**src/rtl/dram_raster_writer_pkg.sv**
```systemverilog
// Shared defaults and FSM encoding for the DRAM raster writer.
package dram_pkg;
  localparam int DEF_D_WIDTH   = 8;
  localparam int DEF_A_WIDTH   = 21;
  localparam int DEF_IMG_W     = 1280;
  localparam int DEF_IMG_H     = 720;
  localparam int PIX_PER_FRAME = DEF_IMG_W * DEF_IMG_H;

  typedef enum logic [1:0] {IDLE, RUN, FLUSH} wr_state_e;
endpackage

```
**src/rtl/dram_raster_writer_addr_gen.sv**
```systemverilog
// Raster x/y walker with a linear DRAM address; flags the final pixel of the frame.
module raster_addr_gen #(
  parameter int A_WIDTH = 21,
  parameter int IMG_W   = 1280,
  parameter int IMG_H   = 720
) (
  input  logic               clk,
  input  logic               rst,
  input  logic               load,
  input  logic               step,
  input  logic [A_WIDTH-1:0] base_addr,
  output logic [A_WIDTH-1:0] addr,
  output logic               last
);
  localparam int XW = (IMG_W > 1) ? $clog2(IMG_W) : 1;
  localparam int YW = (IMG_H > 1) ? $clog2(IMG_H) : 1;
  localparam logic [XW-1:0] X_LAST = XW'(IMG_W - 1);
  localparam logic [YW-1:0] Y_LAST = YW'(IMG_H - 1);

  logic [XW-1:0] x;
  logic [YW-1:0] y;
  logic          x_end;

  assign x_end = (x == X_LAST);
  assign last  = x_end && (y == Y_LAST);

  // addr wraps naturally at 2^A_WIDTH
  always_ff @(posedge clk) begin
    if (rst) begin
      x    <= '0;
      y    <= '0;
      addr <= '0;
    end else if (load) begin
      x    <= '0;
      y    <= '0;
      addr <= base_addr;
    end else if (step) begin
      addr <= addr + A_WIDTH'(1);
      if (x_end) begin
        x <= '0;
        y <= last ? '0 : y + YW'(1);
      end else begin
        x <= x + XW'(1);
      end
    end
  end
endmodule

```
**src/rtl/dram_raster_writer.sv**
```systemverilog
// Streams one frame into a byte-wide DRAM write port, yielding to the read side.
// Optional DRAM_WR_CKSUM_EN adds a 16-bit sum of retired write data.
module dram_raster_writer import dram_pkg::*; #(
  parameter int D_WIDTH = DEF_D_WIDTH,
  parameter int A_WIDTH = DEF_A_WIDTH,
  parameter int IMG_W   = DEF_IMG_W,
  parameter int IMG_H   = DEF_IMG_H
) (
  input  logic               clk,
  input  logic               rst,
  input  logic               start,
  input  logic [A_WIDTH-1:0] base_addr,
  input  logic               in_valid,
  output logic               in_ready,
  input  logic [D_WIDTH-1:0] in_data,
  input  logic               rd_busy,
  output logic               wen,
  output logic [A_WIDTH-1:0] waddr,
  output logic [D_WIDTH-1:0] wdata,
  output logic               busy,
  output logic               done
`ifdef DRAM_WR_CKSUM_EN
  ,output logic [15:0]       cksum
`endif
);
  wr_state_e          state, state_nxt;
  logic               pend, accept, load, last, done_nxt;
  logic [A_WIDTH-1:0] addr;

  // reads win the DRAM port, so a pending write only issues when the read side is quiet
  assign wen      = pend && !rd_busy;
  assign in_ready = (state == RUN) && (!pend || wen);
  assign accept   = in_valid && in_ready;
  assign load     = (state == IDLE) && start;
  assign busy     = (state != IDLE);

  raster_addr_gen #(
    .A_WIDTH (A_WIDTH),
    .IMG_W   (IMG_W),
    .IMG_H   (IMG_H)
  ) u_agen (
    .clk       (clk),
    .rst       (rst),
    .load      (load),
    .step      (accept),
    .base_addr (base_addr),
    .addr      (addr),
    .last      (last)
  );

  always_comb begin
    state_nxt = state;
    done_nxt  = 1'b0;
    unique case (state)
      IDLE:  if (start) state_nxt = RUN;
      RUN:   if (accept && last) state_nxt = FLUSH;
      FLUSH: if (!pend || wen) begin
        state_nxt = IDLE;
        done_nxt  = 1'b1;
      end
      default: state_nxt = IDLE;
    endcase
  end

  always_ff @(posedge clk) begin
    if (rst) begin
      state <= IDLE;
      done  <= 1'b0;
    end else begin
      state <= state_nxt;
      done  <= done_nxt;
    end
  end

  // single-entry holding register; a same-cycle accept overrides the retire
  always_ff @(posedge clk) begin
    if (rst) begin
      pend  <= 1'b0;
      waddr <= '0;
      wdata <= '0;
    end else if (accept) begin
      pend  <= 1'b1;
      waddr <= addr;
      wdata <= in_data;
    end else if (wen) begin
      pend  <= 1'b0;
    end
  end

`ifdef DRAM_WR_CKSUM_EN
  always_ff @(posedge clk) begin
    if (rst || load) cksum <= '0;
    else if (wen)    cksum <= cksum + 16'(wdata);
  end
`endif
endmodule

```
**config.mk**
```make
export PLATFORM = ihp-sg13g2
export DESIGN_NAME = dram_raster_writer
export DESIGN_NICKNAME = d
export VERILOG_FILES = /design/src/rtl/dram_raster_writer_pkg.sv /design/src/rtl/dram_raster_writer_addr_gen.sv /design/src/rtl/dram_raster_writer.sv
export SDC_FILE = /design/constraint.sdc
export NUM_CORES = 1
export LEC_CHECK = 0
export BUFFER_PORTS_ARGS = -buffer_cell sg13g2_buf_2
export CORE_MARGIN = 22
export CORE_UTILIZATION = 55
export CTS_BUF_LIST = sg13g2_buf_8 sg13g2_buf_16
export DETAILED_ROUTE_END_ITERATION = 8
export PLACE_DENSITY = 0.76
export RECOVER_POWER = 25
export SLEW_MARGIN = 25
export SYNTH_ARGS = -nofsm -noshare
export SYNTH_HDL_FRONTEND = slang
export SYNTH_SLANG_ARGS = --single-unit
```
**constraint.sdc**
```tcl
create_clock -name clk -period 1.5 [get_ports clk]
set_input_delay 0.225 -clock clk [delete_from_list [all_inputs] [get_ports clk]]
set_output_delay 0.225 -clock clk [all_outputs]
set_load 0.02 [all_outputs]
```
* Word level (Yosys, flattened, before mapping)
Cells that the tools add are included.
** Operators by class
- Add/subtract/negate cells :: 3
- Equal/unequal tests :: 7
- Mux-type cells :: 11
- Bitwise gates (word level) :: 1
- Reductions and logical operators :: 17
** Operator list (number)
- $mux W21 :: 2
- $add A21 B1 Y21 const B :: 1
- $add A11 B1 Y11 const B :: 1
- $eq A11 B11 Y1 const B :: 1
- $mux W11 :: 1
- $add A10 B1 Y10 const B :: 1
- $eq A10 B10 Y1 const B :: 1
- $mux W10 :: 1
- $logic_and A1 B1 Y1 :: 6
- $mux W2 :: 3
- $pmux W2 S3 :: 1
- $reduce_bool A2 Y1 :: 3
- $ne A2 B2 Y1 const B :: 2
- $reduce_or A2 Y1 :: 2
- $mux W1 :: 3
- $reduce_and A3 Y1 :: 1
- $eq A2 B1 Y1 const B :: 1
- $eq A2 B2 Y1 const B :: 1
- $logic_not A1 Y1 :: 2
- $logic_not A2 Y1 :: 1
- $ne A2 B1 Y1 const B :: 1
- $reduce_and A2 Y1 :: 1
- $logic_or A1 B1 Y1 :: 1
- $not A1 Y1 :: 1
** Storage, ports and cells
- Register bits after elaboration :: 75
- Input port bits :: 34
- Output and inout bits :: 33
- Word-level logic and storage cells :: 47

* Logic depth before layout (Yosys ltp)
Gate-level depths: netlist (run 1).
- Depth in word-level cells :: 8
- Mapped depth :: 7
- Mapped depth without buffers :: 5

* Modules after synthesis
From an unflattened synthesis (run 1), not the netlist that was laid out.
** Second synthesis, totals
- Cell total of the unflattened synthesis :: 410
- Area total of the unflattened synthesis :: 7215.9 um2
** By module, submodules not included
- raster_addr_gen :: instances 1, cells an instance 258, area an instance 4145.9 um2, seq. area each 2057.5 um2
- dram_raster_writer :: instances 1, cells an instance 152, area an instance 3070.0 um2, seq. area each 1616.6 um2

* Worst setup path after synthesis (run 1)
Ideal clock, no wire load.
- Kind :: input to register
- Start point :: input port in_valid
- End point :: register u_agen.y[7]
- Library setup time :: 0.126 ns
- Arrival :: 1.052 ns
- Data required time :: 1.374 ns
- Path slack :: 0.322 ns
- Stages on the path :: 6
- Buffers on the path :: 1
- Path through :: and4_1 > and4_1 > nand4_1 > buf_4 > nand3b_1 > a21oi_1
** On the way
- Longest elaborated chain between the ends :: 2
** RTL lines
- start, declared :: RTL line dram_raster_writer.sv:13 : input logic in_valid,
- $logic_and A1 B1 Y1 :: RTL line dram_raster_writer.sv:33 : assign accept = in_valid && in_ready;
- $reduce_and A2 Y1 (no line)
- end signal, assigned :: RTL line dram_raster_writer_addr_gen.sv:41 : y <= last ? '0 : y + YW'(1);
- end, declared :: RTL line dram_raster_writer_addr_gen.sv:21 : logic [YW-1:0] y;
No other way between the ends.
A chain may end at the register's enable or synchronous reset.

* Worst setup path after layout (run 1)
- Start point :: register state[0]
- End point :: register u_agen.addr[15]
** On the way
- Longest elaborated chain between the ends :: 4
- Elaborated cells on any way between the ends :: 7
- Those cells by class :: 1 x eq/ne; 1 x mux; 5 x reduce/logical
** RTL lines
- start, declared :: RTL line dram_raster_writer.sv:26 : wr_state_e state, state_nxt;
- start signal, assigned :: RTL line dram_raster_writer.sv:70 : state <= state_nxt;
- $eq A2 B1 Y1 :: RTL line dram_raster_writer.sv:32 : assign in_ready = (state == RUN) && (!pend || wen);
- $logic_and A1 B1 Y1 :: RTL line dram_raster_writer.sv:32
- $logic_and A1 B1 Y1 :: RTL line dram_raster_writer.sv:33
- $reduce_bool A2 Y1 (no line)
- end signal, assigned :: RTL line dram_raster_writer_addr_gen.sv:36 : addr <= base_addr;
- end signal, assigned :: RTL line dram_raster_writer_addr_gen.sv:38 : addr <= addr + A_WIDTH'(1);
- end, declared :: RTL line dram_raster_writer_addr_gen.sv:12 : output logic [A_WIDTH-1:0] addr,
Several ways; a longest one is shown, not always the timed one.

==> results.md, run 1 <==
* Xor/xnor cell area share of the yosys netlist at 4.23%
* Routed length per placed instance at 22.2 µm
* Max-fanout violation count at 1
* Multiplexer share of the synthesized area at 1.06%
* First-pass GRT wire length at 21100 µm
* Sequential area share after synthesis at 53.6%
* Vias in the first global route at roughly 3.3k
* Fraction of layout cells with a size suffix above 1 at 10.7%
* CTS Buffer Depth at 2
* DR pass1 iterations at 4
* Commonest cells after routing, fill and taps aside: dfrbpq_1, tiehi, nand2_1, buf_1, a21oi_1
* Worst Setup Path Type: reg2reg
* R2R setup slack at 0.13 ns
* Die area at between 20000 and 25000 µm²
* Area leader, netlist: dfrbpq_1
* Top cells by area, synth: dfrbpq_1, nand2_1, a21oi_1, nor2_1, xor2_1
* Final antenna-violating net count at 0
* Syn avg cell area at between 15 and 20 µm²
* CTS H-tree lvls at 4
* CP Max Fanout at 8
* Final period util at 91.3%
* Fin nets at 630
* Synthesis-stage register bit count at 75
* Die width at 156 µm
* Row count at 29
* Simple-gate area share of the yosys netlist at 25.0%
* CP Data Arrival Time at around 1.5 ns
* Post-cts resize count at 0
* FILL cells at between 500 and 600
* RSZ-0062 raised after global routing: no
* Fmax at 730 MHz
* Drt drc at 0
* Status: finished, violations left
* Die Y at 156 µm
* Area Growth Syn to Fin at 29.1%
* Setup TNS at 0 ns
* Setup repair bufs after CTS at 0
* GPL Wtd Cong at 0.489
* Area share of the largest cell type after synthesis at 53.6%
* Slew Viols, Final at 0
* Root buffer cell: buf_8
* Routed Metal3 length at approximately 5100 µm
* Core area at ~12000 µm²
* Hold Crit Class: in2reg
* Avg Vias per Cell at 5.50
* Clock skew at 0.0105 ns
* Total gr overflow at 0
* Largest net degree at the start of global routing at 17
* Wire length on Metal4 at 394 µm
* Tot GR Track Use at 7.76%
* Slew @ Worst Pin at around 0.32 ns
* Power Density at roughly 600 nW/µm²
* Initial antenna violation count at 0
* Max_cap viols at 0
* Synth Warn # at 1
* Clock latency on the worst-skew pair at 0.29 ns
* CP startpoint kind: flip-flop
* Failing checks: fanout limit
* I/O pin count at 67
* Fin. Hold Viols at 0
* Initial core utilization at a little under three fifths
* Post-DP Area at 8120 µm²
* Sink Count at 75
* Iter 0 DRT Violations at 305
* CTS tree: built
* Via count at between 3k and 4k
* Leak at 258 nW
* Hpwl dp at 10200 µm
* PortBufs at 66
* Drt total wl at about 13000 µm
* Slew HR at between 80 and 90%
* Post-CTS Hold Fix Bufs at 0
* Well-tap cell count at 0
* Setup violators final at 0
* CP Capture Type: flip-flop
* Data required, critical path at 1.67 ns
* Metal2 wire length at 7790 µm
* Maximum VDD drop at 8320 µV
* TritonCTS Buffers at 17
* Post-Syn Instances at 419
* Total Power at about 5.4 mW
* Min cycle time layout at 1.37 ns
* Reg clk slew, reported paths at approximately 0.030 ns
* Largest family of logic cells by synthesized area: simple AND/OR/NAND/NOR gates
* Synth unique cells at 28
* Synthesized cell area at roughly 6900 µm²
* Antenna diodes at 0
* Final instance area at 8850 µm²
* Compound-Gate Fraction of Synth Area at 12.4%
## power breakdown
part | internal [mW] | switching, mW
clock | 1.60 | 0.654
combinational | 0.0984 | 0.170
sequential | 2.79 | 0.0346
## registers in the layout, indices dropped and copies added, names as in the netlist
signal       flops
u_agen.x        11
pend             1
state            2
u_agen.y        10
u_agen.addr     21
wdata            8
waddr           21
done             1
## cell usage after synthesis (all sizes together)
| master | number |
|---|---|
| a21oi | 57 |
| a221oi | 3 |
| a22oi | 8 |
| and2 | 14 |
| and3 | 6 |
| and4 | 5 |
| buf | 27 |
| dfrbpq | 75 |
| inv | 8 |
| mux2 | 4 |
| nand2 | 73 |
| nand2b | 6 |
| nand3 | 19 |
| nand3b | 3 |
| nand4 | 16 |
| nor2 | 28 |
| nor2b | 7 |
| nor3 | 6 |
| nor4 | 5 |
| o21ai | 22 |
| or3 | 6 |
| tiehi | 1 |
| xnor2 | 6 |
| xor2 | 14 |
## area by class of cell
type / count / area (µm²) / area share, %
inverters: 8 / 43.5 / 0.492
tie cells: 75 / 544 / 6.15
repair buffers: 111 / 893 / 10.1
multi-input cells: 308 / 2920 / 33.0
clock buffers: 17 / 749 / 8.46
clock inverters: 5 / 27.2 / 0.307
flip-flops and latches: 75 / 3670 / 41.5
## logic make-up after synthesis
kind of cell              after synthesis
muxes                                   4
buffers and inverters                  35
AOI/OAI and AO/OA                      90
and+or+nand+nor                       194
DFF                                    75
other                                   1
xor gates and xnor gates               20
## stage by stage
step           util, %  hold WS [ns]  cells  worst slack [ns]
3_3_place_gp      66.5         0.286    577             0.157
5_1_grt           72.5         0.117    599            0.0255
2_1_floorplan        -         0.262    493             0.322
4_1_cts           72.9        0.0990    599             0.111
6_report          72.5         0.109    599             0.130
3_5_place_dp      66.5         0.291    577             0.107
## critical path, stage by stage, from the launching register on
cell and delay [ns]:
dfrbpq_1 0.20, nor2b_2 0.20, and3_1 0.27, buf_2 0.17, buf_2 0.13, nand4_1 0.13
nand3_1 0.08, a21oi_1 0.07
## worst paths after layout
path | startpoint | to | cells past startpoint
min | in_data[5] | wdata[5]$_SDFFE_PP0P_ | 3
min reg2reg | waddr[7]$_SDFFE_PP0P_ | waddr[7]$_SDFFE_PP0P_ | 2
max reg2reg | state[0]$_SDFFE_PP0P_ | u_agen.addr[15]$_SDFFE_PP0P_ | 7
max | state[0]$_SDFFE_PP0P_ | u_agen.addr[15]$_SDFFE_PP0P_ | 7
## routing by layer
| layer | vias up | global-route usage (%) | part of all wire [%] |
|---|---|---|---|
| Metal1 | 1792 | - | - |
| Metal2 | 1451 | 21.5 | 59 |
| Metal3 | 52 | 10.7 | 38 |
| Metal4 | 0 | 0.249 | 3.0 |
| Metal5 | - | 0 | 0 |
Power figures use the tool's default switching activity.
==> run 2: changes to the inputs <==
--- a/config.mk
+++ b/config.mk
@@ -5,12 +5,13 @@
 export SDC_FILE = /design/constraint.sdc
 export NUM_CORES = 1
 export LEC_CHECK = 0
+export ABC_AREA = 1
 export BUFFER_PORTS_ARGS = -buffer_cell sg13g2_buf_2
 export CORE_MARGIN = 22
 export CORE_UTILIZATION = 55
 export CTS_BUF_LIST = sg13g2_buf_8 sg13g2_buf_16
 export DETAILED_ROUTE_END_ITERATION = 8
-export PLACE_DENSITY = 0.76
+export PLACE_DENSITY = 0.77
 export RECOVER_POWER = 25
 export SLEW_MARGIN = 25
 export SYNTH_ARGS = -nofsm -noshare
==> results.md, run 2 <==
* Root buffer cell: buf_8
* Antenna diodes at 0 (unchanged)
* Die width at 152 µm (-2.1%)
* Via count at 3360 (+2.0%)
* Post-synth top cells: dfrbpq_1, a21oi_1, inv_1
* Slew Viols, Final at 0 (unchanged)
* TritonCTS Buffers at 17 (unchanged)
* Max-fanout violation count at 1 (unchanged)
* Dpl ws at -0.269 ns (-0.376 ns)
* CP Capture Type: flip-flop
* PortBufs at 66 (unchanged)
* Maximum VDD drop at 9080 µV (+9.1%)
* Most common cell in the netlist: dfrbpq_1
* CP Data Arrival Time at 1.90 ns (+0.36 ns)
* Largest net degree at the start of global routing at 17 (unchanged)
* R2R setup slack at -0.23 ns (-0.36 ns)
* Drt drc at 0 (unchanged)
* Power Density at 605 nW/µm² (+0.12%)
* Data required, critical path at 1.67 ns (about the same)
* CTS Buffer Depth at 2 (unchanged)
* CP Max Fanout at 3 (-5)
* Synthesized cell area at 6450 µm² (-5.9%)
* Routed length per placed instance at 20.4 µm (-7.8%)
* Syn avg cell area at 16.0 µm² (-2.4%)
* Reg clk slew, reported paths at 0.03 ns (about the same)
* Setup violators final at 11 (+11)
* FILL cells at 483 (-17%)
* Most frequent CP cell: nand2_2
* Drt total wl at 13300 µm (-0.15%)
* Area leader, netlist: dfrbpq_1
* Largest regs: u_agen.addr: 21 flops, waddr: 21 flops, u_agen.x: 11 flops
* Status: finished, violations left
* Post-CTS Hold Fix Bufs at 0 (unchanged)
* Final antenna-violating net count at 0 (unchanged)
* Synth unique cells at 26 (-7.1%)
* Fin nets at 670 (+6.3%)
* Total gr overflow at 0 (unchanged)
* Failing checks: fanout limit, setup timing
* Initial core utilization at 56.4% (+0.28 points)
* Slew @ Worst Pin at 0.249 ns (-0.0717 ns)
* Max_cap viols at 0 (unchanged)
* Hpwl dp at 9890 µm (-2.7%)
* Vias in the first global route at 3330 (+0.24%)
* Area share of the largest cell type after synthesis at 56.9% (+3.4 points)
* Synth Warn # at 1 (unchanged)
* Die Y at 152 µm (-2.1%)
* Row count at 28 (-3.4%)
* Leak at 207 nW (-20%)
* I/O pin count at 67 (unchanged)
* Sink Count at 75 (unchanged)
* Main synth FF type: dfrbpq_1
* Avg Vias per Cell at 5.18 (-5.9%)
* Worst Setup Path Type: reg2reg
* Fraction of layout cells with a size suffix above 1 at 19.9% (+9.2 points)
* Area Growth Syn to Fin at 40.9%
* CTS tree: built
* Hold Crit Class: in2reg
* First-pass GRT wire length at 20900 µm (-1.1%)
* Final WS setup at -0.231 ns (-0.361 ns)
* CP Cell Sequence: inv_2, nor2_2, and2_2, nand2_2, nor3_2, nand2_2, nor2b_2, nand2_2, nor2_2, and2_2, nand2_2, nor3_2, nand2_1, inv_2, nand2_2, nor2b_2, buf_1, nand2_2, nor2b_2, buf_1, nor3_2
* CP startpoint kind: flip-flop
* Tot GR Track Use at 7.89% (+0.14 points)
* Slew HR at 90.1% (+2.9 points)
* Sequential area share after synthesis at 56.9% (+3.4 points)
* Top cells by area, synth: dfrbpq_1, a21oi_1, o21ai_1, inv_1, nor2_1
* Core area at 11400 µm² (-6.4%)
* Fin. Hold Viols at 0 (unchanged)
* Commonest cells after routing, fill and taps aside: buf_1, tiehi, dfrbpq_1, inv_1, buf_2
* Post-DP Area at 8040 µm² (-1.0%)
* Critical Path Max Stage Delay at 0.18 ns (-0.09 ns)
* Final period util at 115% (+24 points)
* Well-tap cell count at 0 (unchanged)
* Fmax at 578 MHz (-21%)
* Iter 0 DRT Violations at 203 (-33%)
* Synthesis-stage register bit count at 75 (unchanged)
* Min cycle time layout at 1.73 ns (+0.361 ns)
* Clock skew at 0.00427 ns (-0.00625 ns)
* Die area at 23200 µm² (-4.3%)
* Initial antenna violation count at 0 (unchanged)
* Most common cell after layout, fill and taps aside: buf_1
* GPL Wtd Cong at 0.553 (+13%)
* DR pass1 iterations at 4 (unchanged)
* Post-Syn Instances at 404 (-3.6%)
* Crit-path slowest cell: dfrbpq_1
* RSZ-0062 raised after global routing: yes
* Clock latency on the worst-skew pair at 0.29 ns (about the same)
* CTS H-tree lvls at 4 (unchanged)
* Final instance area at 9090 µm² (+2.7%)
run 2: cell count changes after synthesis, moves of 7 or more:
cell,change
and2_1,-12
inv_1,+45
nand2_1,-40
nand4_1,-10
nor2_1,+7
nor3_1,+19
o21ai_1,+16
xor2_1,-12
run 2: area by class of cell:
| type | count | area, µm² | area share, % |
|---|---|---|---|
| multi-input cells | 256 | 2460 | 27.0 |
| clock buffers | 17 | 749 | 8.24 |
| flip-flops and latches | 75 | 3680 | 40.5 |
| tie cells | 75 | 544 | 5.99 |
| clock inverters | 15 | 81.6 | 0.898 |
| inverters | 55 | 316 | 3.47 |
| repair buffers | 156 | 1260 | 13.9 |
run 2: cell families (layout without fill, tap and decap cells):
| family | count (synthesis) | count (layout) | synth area share (%) |
|---|---|---|---|
| buf+inv | 72 | 243 | 6.61 |
| compound gates | 105 | 105 | 15.1 |
| other cells | 1 | 75 | 0.112 |
| simple gates | 144 | 144 | 19.6 |
| xor+xnor | 7 | 7 | 1.57 |
| flops | 75 | 75 | 56.9 |
run 2: path summary, 6_finish.rpt:
path,depth (start not counted),startpoint,to
worst min register to register,2,wdata[0]$_SDFFE_PP0P_,wdata[0]$_SDFFE_PP0P_
worst max-delay path,21,state[0]$_SDFFE_PP0P_,u_agen.y[7]$_SDFFE_PP0P_
worst min-delay path,3,base_addr[6],u_agen.addr[6]$_SDFFE_PP0P_
worst max register to register,21,state[0]$_SDFFE_PP0P_,u_agen.y[7]$_SDFFE_PP0P_
run 2: timing repair:
action                                  CTS  global route
endpoints found under the setup margin   12            27
pin swaps                                 8             7
setup buffers                            19             9
resized for setup                         6            32
run 2: stage by stage:
step	TNS, ns	total power, mW	std cells	util (%)	hold WS [ns]
finish	-1.69	5.50	649	79.5	0.125
CTS	-1.91	5.53	652	78.9	0.112
detailed placement	-2.06	3.21	601	70.3	0.282
floorplan	-1.33	3.06	478	-	0.282
global route	-3.84	5.66	649	79.5	0.116
global placement	-1.11	3.20	601	70.3	0.275
run 2: layer usage:
| metal | wire (µm) | part of all wire, % | track usage (%) | up-vias |
|---|---|---|---|---|
| Metal3 | 5370 | 41 | 11.3 | 61 |
| Metal1 | - | - | - | 1811 |
| Metal2 | 7580 | 57 | 21.6 | 1488 |
| Metal4 | 298 | 2.2 | 0 | 0 |
| Metal5 | 0 | 0 | 0 | - |
run 2: power breakdown:
part / switching, mW / internal [mW] / total [mW]
Clock: 0.684 / 1.62 / 2.31
Combinational: 0.216 / 0.123 / 0.339
Sequential: 0.0329 / 2.82 / 2.86
run 2: worst max-delay path: cells and delay by family, from the launching register on:
kind	cells	cell delay [ns]
buffers and inverters	4	0.25
flip-flops	1	0.18
AND/OR/NAND/NOR	17	1.20
==> run 3: changes to the inputs <==
--- a/config.mk
+++ b/config.mk
@@ -11,9 +11,10 @@
 export CORE_UTILIZATION = 55
 export CTS_BUF_LIST = sg13g2_buf_8 sg13g2_buf_16
 export DETAILED_ROUTE_END_ITERATION = 8
-export PLACE_DENSITY = 0.77
+export PLACE_DENSITY = 0.75
 export RECOVER_POWER = 25
 export SLEW_MARGIN = 25
 export SYNTH_ARGS = -nofsm -noshare
 export SYNTH_HDL_FRONTEND = slang
+export SYNTH_HIERARCHICAL = 1
 export SYNTH_SLANG_ARGS = --single-unit
==> results.md, run 3 <==
* Depth of the most critical reg-to-reg path at 13 (-38%)
* Final antenna-violating net count at 0 (unchanged)
* Vias in the first global route at 3434 (+3.1%)
* Most common cell in the netlist: dfrbpq_1
* Initial core utilization at 57.3% (+0.87 points)
* Fmax at 603 MHz (+4.4%)
* Die area at 25000 µm² (+7.6%)
* Root buffer cell: buf_8
* Die Y at 158 µm (+3.7%)
* Drt total wl at 13000 µm (-1.8%)
* Sequential area share after synthesis at 51.4% (-5.5 points)
* Slew HR at 84.8% (-5.2 points)
* Well-tap cell count at 0 (unchanged)
* Final period util at 111% (-4.9 points)
* Synth unique cells at 31 (+19%)
* Commonest cells after routing, fill and taps aside: buf_1, tiehi, dfrbpq_1, nor2_1, inv_1
* Slew @ Worst Pin at 0.380 ns (+0.131 ns)
* Fin nets at 682 (+1.8%)
* RSZ-0062 raised after global routing: yes
* Post-Layout Cell Count at 660 (+1.7%)
* Fin. Hold Viols at 0 (unchanged)
* Leak at 245 nW (+19%)
* Clock skew at 0.00679 ns (+0.00252 ns)
* Failing checks: fanout limit, setup timing
* CP startpoint kind: flip-flop
* Dpl ws at -0.123 ns (+0.146 ns)
* Clock latency on the worst-skew pair at 0.29 ns (about the same)
* Most common cell after layout, fill and taps aside: buf_1
* Drt drc at 0 (unchanged)
* Total Power at 5.53 mW (+0.56%)
* I/O pin count at 67 (unchanged)
* Main synth FF type: dfrbpq_1
* Post-synth top cells: dfrbpq_1, nor2_1, inv_1
* Antenna diodes at 0 (unchanged)
* CP Capture Type: flip-flop
* Critical Path Max Stage Delay at 0.19 ns (about the same)
* Worst reg2reg path startpoint: u_agen/addr[1]$_SDFFE_PP0P_
* Setup TNS at -0.709 ns (+0.978 ns)
* Delay-heaviest family, CP: simple AND/OR/NAND/NOR gates
* TritonCTS Buffers at 17 (unchanged)
* CTS tree: built
* Reg clk slew, reported paths at 0.03 ns (about the same)
* Tot GR Track Use at 7.38% (-0.51 points)
* Max-fanout violation count at 1 (unchanged)
* Min cycle time layout at 1.66 ns (-0.0736 ns)
* Iter 0 DRT Violations at 178 (-12%)
* Core area at 12500 µm² (+9.1%)
* Synth Warn # at 4 (+3)
* Status: finished, violations left
* Largest regs: u_agen/addr: 21 flops, waddr: 21 flops, u_agen/x: 11 flops
* Placed Instances at 613 (+2.0%)
* R2R Path End: u_agen/addr[20]$_SDFFE_PP0P_
* Routed Metal3 length at 5150 µm (-4.1%)
* Largest net degree at the start of global routing at 17 (unchanged)
* Hold Crit Class: in2reg
* Area leader, netlist: dfrbpq_1
* CP Max Fanout at 3 (unchanged)
* CP Cell Sequence: nand2_2, nor3_2, nand4_1, nor3_2, nand4_1, nor3_2, nand4_1, buf_2, nor3_2, nand2_2, nand2_2, nand3_1, a21oi_1
* Post-Syn Instances at 434 (+7.4%)
* Critical Path Source: u_agen/addr[1]$_SDFFE_PP0P_
* Setup violators final at 7 (-4)
* Synthesized cell area at 7150 µm² (+11%)
* Final WS setup at -0.158 ns (+0.0736 ns)
* CTS Buffer Depth at 2 (unchanged)
* Max_cap viols at 0 (unchanged)
* Post-CTS Hold Fix Bufs at 0 (unchanged)
* Syn avg cell area at 16.5 µm² (+3.1%)
* Hold Slack at 0.139 ns (+0.0132 ns)
* Wire length on Metal4 at 298 µm (unchanged)
* Power Density at 583 nW/µm² (-3.7%)
* GPL Wtd Cong at 0.506 (-8.4%)
* Synthesis-stage register bit count at 75 (unchanged)
* Sink Count at 75 (unchanged)
* Fraction of layout cells with a size suffix above 1 at 28.3% (+8.5 points)
* Total gr overflow at 0 (unchanged)
* Avg Vias per Cell at 5.07 (-2.0%)
* WP buf/inv at 1 (-3)
* Most frequent CP cell: nor3_2
* Initial antenna violation count at 0 (unchanged)
* Die width at 158 µm (+3.7%)
* Slew Viols, Final at 0 (unchanged)
* CTS H-tree lvls at 4 (unchanged)
* Area share of the largest cell type after synthesis at 51.4% (-5.5 points)
* Worst Setup Path Type: reg2reg
* Hpwl dp at 9740 µm (-1.6%)
* Metal2 wire length at 7570 µm (-0.24%)
* Data required, critical path at 1.66 ns (about the same)
* End of the critical path: u_agen/addr[20]$_SDFFE_PP0P_
* Maximum VDD drop at 7190 µV (-21%)
* Number of cells on the critical path at 13 (-38%)
* Area Growth Syn to Fin at 32.9%
* R2R setup slack at -0.16 ns (+0.07 ns)
* Top cells by area, synth: dfrbpq_1, nor3_2, nor2_1, nor2_2, inv_1
* Crit-path slowest cell: dfrbpq_2
* CP Data Arrival Time at 1.82 ns (-0.08 ns)
* First-pass GRT wire length at 20600 µm (-1.5%)
* Via count at 3347 (-0.39%)
* Routed length per placed instance at 19.7 µm (-3.4%)
* DR pass1 iterations at 4 (unchanged)
* PortBufs at 66 (unchanged)
* Row count at 29 (+3.6%)
==> run 3: cell types whose count changed in the layout (fill, tap and decap cells not counted), moves of 10 or more <==
cell	before	now
nor3_2	14	38
nor2_2	4	39
nor2_1	33	60
o21ai_1	38	5
a21oi_1	56	25
a22oi_1	9	19
==> run 3: power by group <==
group | switching, mW | internal [mW]
registers | 0.0379 | 2.82
logic | 0.231 | 0.139
clock network | 0.683 | 1.62
total | 0.952 | 4.58
==> run 3: worst min path at each step <==
stage | startpoint | end | depth (start not counted)
6_report | in_data[7] | wdata[7]$_SDFFE_PP0P_ | 3
5_1_grt | in_data[7] | wdata[7]$_SDFFE_PP0P_ | 3
3_5_place_dp | waddr[11]$_SDFFE_PP0P_ | waddr[11]$_SDFFE_PP0P_ | 2
4_1_cts | in_data[7] | wdata[7]$_SDFFE_PP0P_ | 3
3_3_place_gp | wdata[3]$_SDFFE_PP0P_ | wdata[3]$_SDFFE_PP0P_ | 2
2_1_floorplan | state[0]$_SDFFE_PP0P_ | done$_SDFF_PP0_ | 1
==> run 3: routing by layer <==
layer   vias up  global-route usage, %  share of wire, %
Metal5        -                      0             0.015
Metal4        2                  0.150               2.3
Metal3       65                   10.8                40
Metal2     1419                   19.7                58
Metal1     1861                      -                 -
==> run 3: tightest hold or removal path, delay by kind of cell <==
kind	cells	cell delay, ns
AND/OR/NAND/NOR	2	0.11
buffers and inverters	1	0.06
==> run 3: per-stage QoR <==
step / utilization (%) / area [µm²]
final: 76.1 / 9490
after global routing: 76.1 / 9490
after CTS: 74.9 / 9340
after detailed placement: 67.3 / 8400
after global placement: 67.3 / 8400
after floorplan: - / 7700
==> run 3: area by class of cell <==
class / instances / area (µm²)
fillers: 563 / 2980
tie cells: 75 / 544
clock inverters: 14 / 76.2
multi-input cells: 286 / 2940
flip-flops and latches: 75 / 3680
clock buffers: 17 / 749
inverters: 51 / 327
repair buffers: 142 / 1170
==> run 3: cell families after synthesis <==
family          synth area share [%]
simple gates                    31.9
flops                           51.4
buf+inv                         9.04
compound gates                  7.02
xor+xnor                       0.406
other cells                    0.203
==> run 3: what timing repair did <==
item                                    CTS  global route
endpoints found under the setup margin    6            39
pin swaps                                 7            12
gates resized for setup                   5            49
setup buffers                            15             6
